## config.mk

```make
export PLATFORM = asap7
export DESIGN_NAME = sprite_renderer
export DESIGN_NICKNAME = d
export VERILOG_FILES = /design/src/rtl/sprite_renderer.sv
export SDC_FILE = /design/constraint.sdc
export NUM_CORES = 1
export LEC_CHECK = 0
export ABC_AREA = 1
export BUFFER_PORTS_ARGS = -buffer_cell BUFx2_ASAP7_75t_R
export CAP_MARGIN = 30
export CORE_ASPECT_RATIO = 0.8
export CORE_MARGIN = 2
export CORE_UTILIZATION = 48
export CORNER = WC
export DETAILED_ROUTE_END_ITERATION = 12
export GPL_TIMING_DRIVEN = 0
export PLACE_DENSITY = 0.76
export RECOVER_POWER = 50
export SLEW_MARGIN = 20
export SYNTH_ARGS = -nofsm -noshare
export SYNTH_HDL_FRONTEND = slang
export SYNTH_SLANG_ARGS = --single-unit
```

## constraint.sdc

```tcl
# times in ps, capacitances in fF
create_clock -name clk -period 330 [get_ports clk]
set_clock_uncertainty 20 [all_clocks]
set_input_delay 49.5 -clock clk [delete_from_list [all_inputs] [get_ports clk]]
set_output_delay 49.5 -clock clk [all_outputs]
set_load 1 [all_outputs]
```

## src/rtl/sprite_renderer.sv

```systemverilog
// Sprite pixel stage: beam position -> frame-LUT address, palette index -> registered RGB222.
// Optional macro SPRITE_BOUNCE_EN makes the sprite origin bounce around the visible area.
module sprite_renderer #(
    parameter int unsigned H_ACTIVE    = 640,
    parameter int unsigned V_ACTIVE    = 480,
    parameter int unsigned SPR_X0      = 256,
    parameter int unsigned SPR_Y0      = 176,
    parameter int unsigned SCALE_SHIFT = 2,
    parameter int unsigned NUM_FRAMES  = 4,
    parameter int unsigned FRAME_DIV   = 6,
    parameter logic [5:0]  BG_RGB      = 6'b000001
) (
    input  logic       clk,
    input  logic       rst,
    input  logic [9:0] hpos,
    input  logic [9:0] vpos,
    input  logic       display_on,
    input  logic       hsync_in,
    input  logic       vsync_in,
    output logic [4:0] lut_x,
    output logic [4:0] lut_y,
    output logic [1:0] frame_sel,
    input  logic [2:0] lut_pixel,
    output logic [5:0] rgb,
    output logic       hsync_out,
    output logic       vsync_out
);

    localparam int unsigned SPR_SIZE = 32 << SCALE_SHIFT;
    localparam logic [10:0] SIZE11   = 11'(SPR_SIZE);

    logic frame_end;
    assign frame_end = (hpos == '0) && (vpos == 10'(V_ACTIVE));

    logic [9:0] ox, oy;

`ifdef SPRITE_BOUNCE_EN
    localparam logic [10:0] X_MAX = 11'(H_ACTIVE - SPR_SIZE);
    localparam logic [10:0] Y_MAX = 11'(V_ACTIVE - SPR_SIZE);

    logic [9:0] ox_q, ox_d, oy_q, oy_d;
    logic       dirx_q, dirx_d, diry_q, diry_d;

    // An axis that would leave its legal range flips direction and holds for that frame.
    always_comb begin
        ox_d   = ox_q;
        oy_d   = oy_q;
        dirx_d = dirx_q;
        diry_d = diry_q;
        if (frame_end) begin
            if (dirx_q) begin
                if (({1'b0, ox_q} + 11'd1) > X_MAX) dirx_d = 1'b0;
                else                                ox_d   = ox_q + 10'd1;
            end else begin
                if (ox_q == '0) dirx_d = 1'b1;
                else            ox_d   = ox_q - 10'd1;
            end
            if (diry_q) begin
                if (({1'b0, oy_q} + 11'd1) > Y_MAX) diry_d = 1'b0;
                else                                oy_d   = oy_q + 10'd1;
            end else begin
                if (oy_q == '0) diry_d = 1'b1;
                else            oy_d   = oy_q - 10'd1;
            end
        end
    end

    always_ff @(posedge clk) begin
        if (rst) begin
            ox_q   <= 10'(SPR_X0);
            oy_q   <= 10'(SPR_Y0);
            dirx_q <= 1'b1;
            diry_q <= 1'b1;
        end else begin
            ox_q   <= ox_d;
            oy_q   <= oy_d;
            dirx_q <= dirx_d;
            diry_q <= diry_d;
        end
    end

    assign ox = ox_q;
    assign oy = oy_q;
`else
    assign ox = 10'(SPR_X0);
    assign oy = 10'(SPR_Y0);
`endif

    logic [5:0] div_q, div_d;
    logic [1:0] fsel_q, fsel_d;

    always_comb begin
        div_d  = div_q;
        fsel_d = fsel_q;
        if (frame_end) begin
            if (div_q == 6'(FRAME_DIV - 1)) begin
                div_d  = '0;
                fsel_d = (fsel_q == 2'(NUM_FRAMES - 1)) ? 2'd0 : fsel_q + 2'd1;
            end else begin
                div_d = div_q + 6'd1;
            end
        end
    end

    always_ff @(posedge clk) begin
        if (rst) begin
            div_q  <= '0;
            fsel_q <= '0;
        end else begin
            div_q  <= div_d;
            fsel_q <= fsel_d;
        end
    end

    logic [10:0] h11, v11, ox11, oy11, dx, dy;
    logic        in_spr_d;
    logic [4:0]  lx_d, ly_d;

    always_comb begin
        h11  = {1'b0, hpos};
        v11  = {1'b0, vpos};
        ox11 = {1'b0, ox};
        oy11 = {1'b0, oy};
        dx   = h11 - ox11;
        dy   = v11 - oy11;
        in_spr_d = display_on
                 && (h11 >= ox11) && (h11 < ox11 + SIZE11)
                 && (v11 >= oy11) && (v11 < oy11 + SIZE11);
        lx_d = in_spr_d ? 5'(dx >> SCALE_SHIFT) : '0;
        ly_d = in_spr_d ? 5'(dy >> SCALE_SHIFT) : '0;
    end

    logic [4:0] lx_q, ly_q;
    logic       in_spr1_q, disp1_q, hs1_q, vs1_q;

    always_ff @(posedge clk) begin
        if (rst) begin
            lx_q      <= '0;
            ly_q      <= '0;
            in_spr1_q <= 1'b0;
            disp1_q   <= 1'b0;
            hs1_q     <= 1'b0;
            vs1_q     <= 1'b0;
        end else begin
            lx_q      <= lx_d;
            ly_q      <= ly_d;
            in_spr1_q <= in_spr_d;
            disp1_q   <= display_on;
            hs1_q     <= hsync_in;
            vs1_q     <= vsync_in;
        end
    end

    function automatic logic [5:0] pal(input logic [2:0] idx);
        case (idx)
            3'd1:    pal = 6'b111111;
            3'd2:    pal = 6'b000000;
            3'd3:    pal = 6'b101010;
            3'd4:    pal = 6'b111001;
            3'd5:    pal = 6'b111000;
            3'd6:    pal = 6'b100100;
            3'd7:    pal = 6'b110110;
            default: pal = BG_RGB;
        endcase
    endfunction

    logic [5:0] rgb_q, rgb_d;
    logic       hs2_q, vs2_q;

    always_comb begin
        if (!disp1_q)                            rgb_d = '0;
        else if (!in_spr1_q || lut_pixel == '0)  rgb_d = BG_RGB;
        else                                     rgb_d = pal(lut_pixel);
    end

    always_ff @(posedge clk) begin
        if (rst) begin
            rgb_q <= '0;
            hs2_q <= 1'b0;
            vs2_q <= 1'b0;
        end else begin
            rgb_q <= rgb_d;
            hs2_q <= hs1_q;
            vs2_q <= vs1_q;
        end
    end

    assign lut_x     = lx_q;
    assign lut_y     = ly_q;
    assign frame_sel = fsel_q;
    assign rgb       = rgb_q;
    assign hsync_out = hs2_q;
    assign vsync_out = vs2_q;

endmodule

```

==> impl_metrics.ini, run 1 <==
[routing]
drt_wl_total_um = 437
drc = 0
drt_pass1_iterations = 2
ant_nets = 0
viasPerCell = 5.32
drt_iter0_drc = 20
vias = 1606
avgRoutedWirePerCell_um = 1.45

[place]
pre_cts_slack_ps = -4.68
dp_cells = 270
gp_congestion = 0.513
port_buffers = 46
hpwl_um = 346
postPlaceCellArea_um2 = 27.3

[finish]
post-route-cell-area_um2 = 30.1
antenna_cells = 0
final_common_cell = BUFx2
layout_common_cells = BUFx2, INVx1, DFFHQNx1
fillers = 246
area_growth_pct = 32.6
fin_cells = 302
nets = 285
drive_gt1_share_pct = 45.7

[power]
comb_power_share_pct = 11.1
internal_power_uw = 145
p_sw_uw = 40.4
totalPowerFinal_uw = 186
switching_share_pct = 21.7
pwr-share-clk_pct = 43.1
seq_power_share_pct = 45.8
ir_worst_vdd_uv = 3390
p_per_area_mw_per_mm2 = 6170
p_leak_nw = 372

[flow_run]
maxCapViolCount = 0

[worst_hold_path]
worstHoldPathType = primary input to register
holdPathStages = 4

[clock_tree]
cts.sinks = 30
cts_tree = done
cts_buffers = 5
ctsRootBufferMaster = BUFx2
clkTransAtPathRegs_ps = 47
htreeDepth = 2
clk_latency_ps = 76
cts_buffer_depth = 2

[worst_setup_path]
cpMostUsedCell = AND3x1
critPathMaxStageDelay_ps = 107
worst_path_max_delay_cell = DFFHQNx1
startpoint = div_q[0]
worst-path-stages = 5
crit_fanout = 4
cp.arrival_ps = 361
ff2ff_path_depth = 5
r2r-end = div_q[5]
path_delay_family = simple AND/OR/NAND/NOR gates
r2r_slack_ps = 7
worstSetupPathType = register to register
cp.required_ps = 368
end_kind = register
critPathCapture = div_q[5]
worst-path-buf-inv = 0
cp_cell_sequence = NOR2x1, AND3x1, AND3x1, OAI21x1, AOI21x1
timing.rr.start = div_q[0]
worstSetupStartpointType = register

[die]
io_pins = 48
start_util_pct = 50.2
core_area_um2 = 45.2
dieHeight_um = 10.2
die_x_um = 11.7
dieArea_um2 = 119
placement_rows = 22

[sta]
slew_headroom_pct = 65.1
final_max_slew_viol_count = 0
setup_slack_ps = 6.85
finalHoldViolCount = 0
setup_viol = 0
rsz0062_at_grt = false
setup_tns_ps = 0
max_freq_mhz = 3090
period_share_pct = 97.9
fin_crit_ps = 323
worst_pin_slew_ps = 112

[global_routing]
gr-total-overflow = 0
grt.total_usage_pct = 4.52
grt_pass1_wl_um = 678
grt_max_degree = 11
grt_pass1_vias = 1472

[logic_synthesis]
synth_cells = 180
synth_cell_type_count = 26
synth.avg_cell_area_um2 = 0.126
yosysWarnings = 1
synth.cell_area_um2 = 22.7
ys_ff_latch = 30
ys_seq_area_share_pct = 38.5
synth_nets = 208

[run_status]
status = completed
[logic make-up (layout without fill, tap and decap cells)]
family,count (synthesis),after routing,synth area share (%)
xor gates and xnor gates,8,8,5.65
DFF,30,30,38.5
AOI/OAI and AO/OA,29,29,17.0
and+or+nand+nor,61,61,26.9
buffers and inverters,52,130,11.9
[power by group through the flow]
stage	sequential (mW)	combinational, mW	clock, mW
global placement	0.0888	0.0178	0
floorplan	0.0887	0.0105	0
global route	0.0851	0.0217	0.0841
CTS	0.0851	0.0203	0.0807
finish	0.0851	0.0206	0.0801
detailed placement	0.0888	0.0180	0
[Yosys cell counts, drive strengths merged]
| library cell | count | area share [%] |
|---|---|---|
| XNOR2 | 2 | 1.4 |
| OA21 | 5 | 2.2 |
| NOR3 | 1 | 0.71 |
| DFFHQN | 30 | 39 |
| AND4 | 1 | 0.45 |
| AND2 | 11 | 4.5 |
| OA211 | 1 | 0.51 |
| OR5 | 1 | 0.51 |
| NAND2 | 15 | 6.0 |
| AOI21 | 9 | 4.6 |
| AO21 | 1 | 0.39 |
| INV | 45 | 8.9 |
| OR3 | 3 | 1.2 |
| BUF | 7 | 3.0 |
| OAI21 | 3 | 1.5 |
| AOI211 | 10 | 7.7 |
| NAND3 | 5 | 3.5 |
| AND3 | 4 | 1.5 |
| XOR2 | 6 | 4.2 |
| NOR2 | 20 | 8.5 |
[metal layers]
| layer | part of all wire, % | up-vias | routed length (µm) | global-route usage [%] |
|---|---|---|---|---|
| M1 | - | 699 | - | - |
| M2 | 39 | 805 | 171 | 9.18 |
| M3 | 43 | 70 | 188 | 8.00 |
| M4 | 7.1 | 32 | 31 | 2.10 |
| M5 | 10 | 0 | 45 | 3.06 |
| M6 | 0 | 0 | 0 | 0 |
| M7 | 0 | - | 0 | 0 |
[worst register-to-register path, stage delays in order (launching register included)]
cell	delay, ps
DFFHQNx1	107
NOR2x1	38
AND3x1	58
AND3x1	46
OAI21x1	18
AOI21x1	21
[state kept, by name (all words and copies together), names as in the netlist]
name	cells
disp1_q	1
div_q	6
frame_sel	2
hs1_q	1
hsync_out	1
in_spr1_q	1
lut_x	5
lut_y	5
rgb	6
vs1_q	1
vsync_out	1
[final cells by class]
class	count	area (µm²)	area share [%]
multi-input combinational	98	11.2	37.3
sequential	30	8.75	29.1
timing repair buffer	70	5.10	17.0
tap	44	1.28	4.26
inverter	45	2.03	6.73
clock buffer	8	1.12	3.73
buffer	7	0.598	1.99
[through the flow]
stage	hold slack, ps	util [%]
final	4.22	66.5
after global routing	1.53	66.5
after CTS	0.426	65.6
after detailed placement	49.3	60.4
after global placement	48.9	60.4
after floorplan	22.5	-
[what timing repair did]
item / 4_1_cts / 5_1_grt
setup buffers: 1 / 3
hold buffers: 15 / 5
cloned: 0 / 0
hold endpoints to repair: 14 / 5
endpoints found under the setup margin: 1 / 2
gates resized for setup: 2 / 0
[how the worst min path moves through the flow]
stage                  from        to
CTS                 vpos[4]  lut_y[2]
floorplan           vpos[4]  lut_y[2]
global placement        rst  div_q[0]
finish              hpos[4]  lut_x[2]
global route        vpos[2]  lut_y[0]
detailed placement      rst  div_q[0]
Note: power is estimated with default switching activity, not from simulation.
==> run 2, diff against run 1 <==
--- a/config.mk
+++ b/config.mk
@@ -12,8 +12,9 @@
 export CORE_MARGIN = 2
 export CORE_UTILIZATION = 48
 export CORNER = WC
+export CTS_BUF_LIST = BUFx16f_ASAP7_75t_R
 export DETAILED_ROUTE_END_ITERATION = 12
-export GPL_TIMING_DRIVEN = 0
+export GPL_TIMING_DRIVEN = 1
 export PLACE_DENSITY = 0.76
 export RECOVER_POWER = 50
 export SLEW_MARGIN = 20
==> run 2 against run 1 <==
  * Wire length fell by 4.6%
  * Setup slack improved by 6.8 ps
  * Via count fell by 7.0%
  * Critical endpoint unchanged
==> impl_metrics.ini, run 2 (synthesized netlist as in run 1, its figures left out) <==
[run_status]
status = completed

[power]
p_per_area_mw_per_mm2 = 7760
p_sw_uw = 47.8
internal_power_uw = 179
comb_power_share_pct = 7.8
pwr-share-clk_pct = 53.9
switching_share_pct = 21.1
ir_worst_vdd_uv = 3830
p_leak_nw = 367
seq_power_share_pct = 38.3

[clock_tree]
clk_latency_ps = 55
htreeDepth = 2
ctsHoldBuffers = 0
clkTransAtPathRegs_ps = 14
cts.sinks = 30
cts_buffer_depth = 2
cts_tree = done
cts_buffers = 5
ctsRootBufferMaster = BUFx16f

[routing]
drt_wl_total_um = 417
viasPerCell = 5.34
ant_nets = 0
drt_pass1_iterations = 2
avgRoutedWirePerCell_um = 1.49
drt_iter0_drc = 47
drc = 0
vias = 1494

[die]
core_area_um2 = 45.2
placement_rows = 22
die_x_um = 11.7
io_pins = 48
start_util_pct = 50.2
dieHeight_um = 10.2
dieArea_um2 = 119

[place]
port_buffers = 47
postPlaceCellArea_um2 = 27.4
gp_congestion = 0.501
hpwl_um = 350
pre_cts_slack_ps = 1.82

[worst_hold_path]
worstHoldPathType = primary input to register
min_to = lut_x[2]
hold_start = hpos[4]
holdPathStages = 3

[finish]
area_growth_pct = 28.8
layout_common_cells = BUFx2, INVx1, DFFHQNx1
nets = 263
post-route-cell-area_um2 = 29.2
final_common_cell = BUFx2
antenna_cells = 0
drive_gt1_share_pct = 40.7
final_core_util_pct = 64.6

[sta]
max_freq_mhz = 3160
setup_tns_ps = 0
setup_viol = 0
rsz0062_at_grt = false
slew_headroom_pct = 66.5
finalHoldViolCount = 0
final_max_slew_viol_count = 0
fin_crit_ps = 316
worst_pin_slew_ps = 107
setup_slack_ps = 13.6
period_share_pct = 95.9
holdWs_ps = 5.84

[global_routing]
gr-total-overflow = 0
grt_pass1_wl_um = 657
grt_max_degree = 12
grt.total_usage_pct = 4.46
grt_pass1_vias = 1469

[worst_setup_path]
worstSetupStartpointType = register
worstSetupPathType = register to register
cp.arrival_ps = 328
end_kind = register
r2r_slack_ps = 14
timing.rr.start = div_q[0]
r2r-end = div_q[5]
cp.required_ps = 342
ff2ff_path_depth = 5
crit_fanout = 4

[flow_run]
maxCapViolCount = 0
run 2: routing by layer:
layer,vias to the layer above,GRT usage (%),routed length (µm)
M7,-,0,0
M6,0,0,0
M5,0,3.09,43
M4,29,2.37,33
M3,58,8.39,186
M2,752,8.18,154
M1,655,-,-
run 2: worst max-delay path, cell delays in order (launching register included):
cell and delay (ps):
DFFHQNx1 98, NOR2x1 37, AND3x2 57, AND3x1 43, OAI21x1 18, AOI21x1 20
run 2: power groups by stage:
stage | sequential, mW | combinational [mW] | clock (mW)
2_1_floorplan | 0.0887 | 0.0105 | 0
3_3_place_gp | 0.0888 | 0.0176 | 0
3_5_place_dp | 0.0888 | 0.0177 | 0
4_1_cts | 0.0868 | 0.0179 | 0.123
5_1_grt | 0.0868 | 0.0186 | 0.126
6_report | 0.0868 | 0.0177 | 0.122
run 2: worst max path at each step:
stage	startpoint	end	slack [ps]
after global placement	vpos[8]	frame_sel[0]	7
after global routing	div_q[0]	div_q[5]	5
after CTS	div_q[0]	div_q[5]	7
final	div_q[0]	div_q[5]	14
after floorplan	div_q[1]	div_q[1]	16
after detailed placement	vpos[8]	frame_sel[0]	2
run 2: area by class of cell:
type	count	area [µm²]
clock buffers	5	1.60
flip-flops and latches	30	8.75
fillers	245	16.0
multi-input cells	98	11.3
well taps	44	1.28
clock inverters	3	0.204
repair buffers	55	4.11
inverters	45	2.01
run 2: what timing repair did:
item	4_1_cts	5_1_grt
gates resized for setup	0	1
setup buffers	0	0
setup endpoints to repair	0	1
run 2: metrics by stage:
step	std cells	power (mW)
floorplan	180	0.0992
global placement	272	0.106
detailed placement	272	0.107
CTS	280	0.228
global route	280	0.231
finish	280	0.227
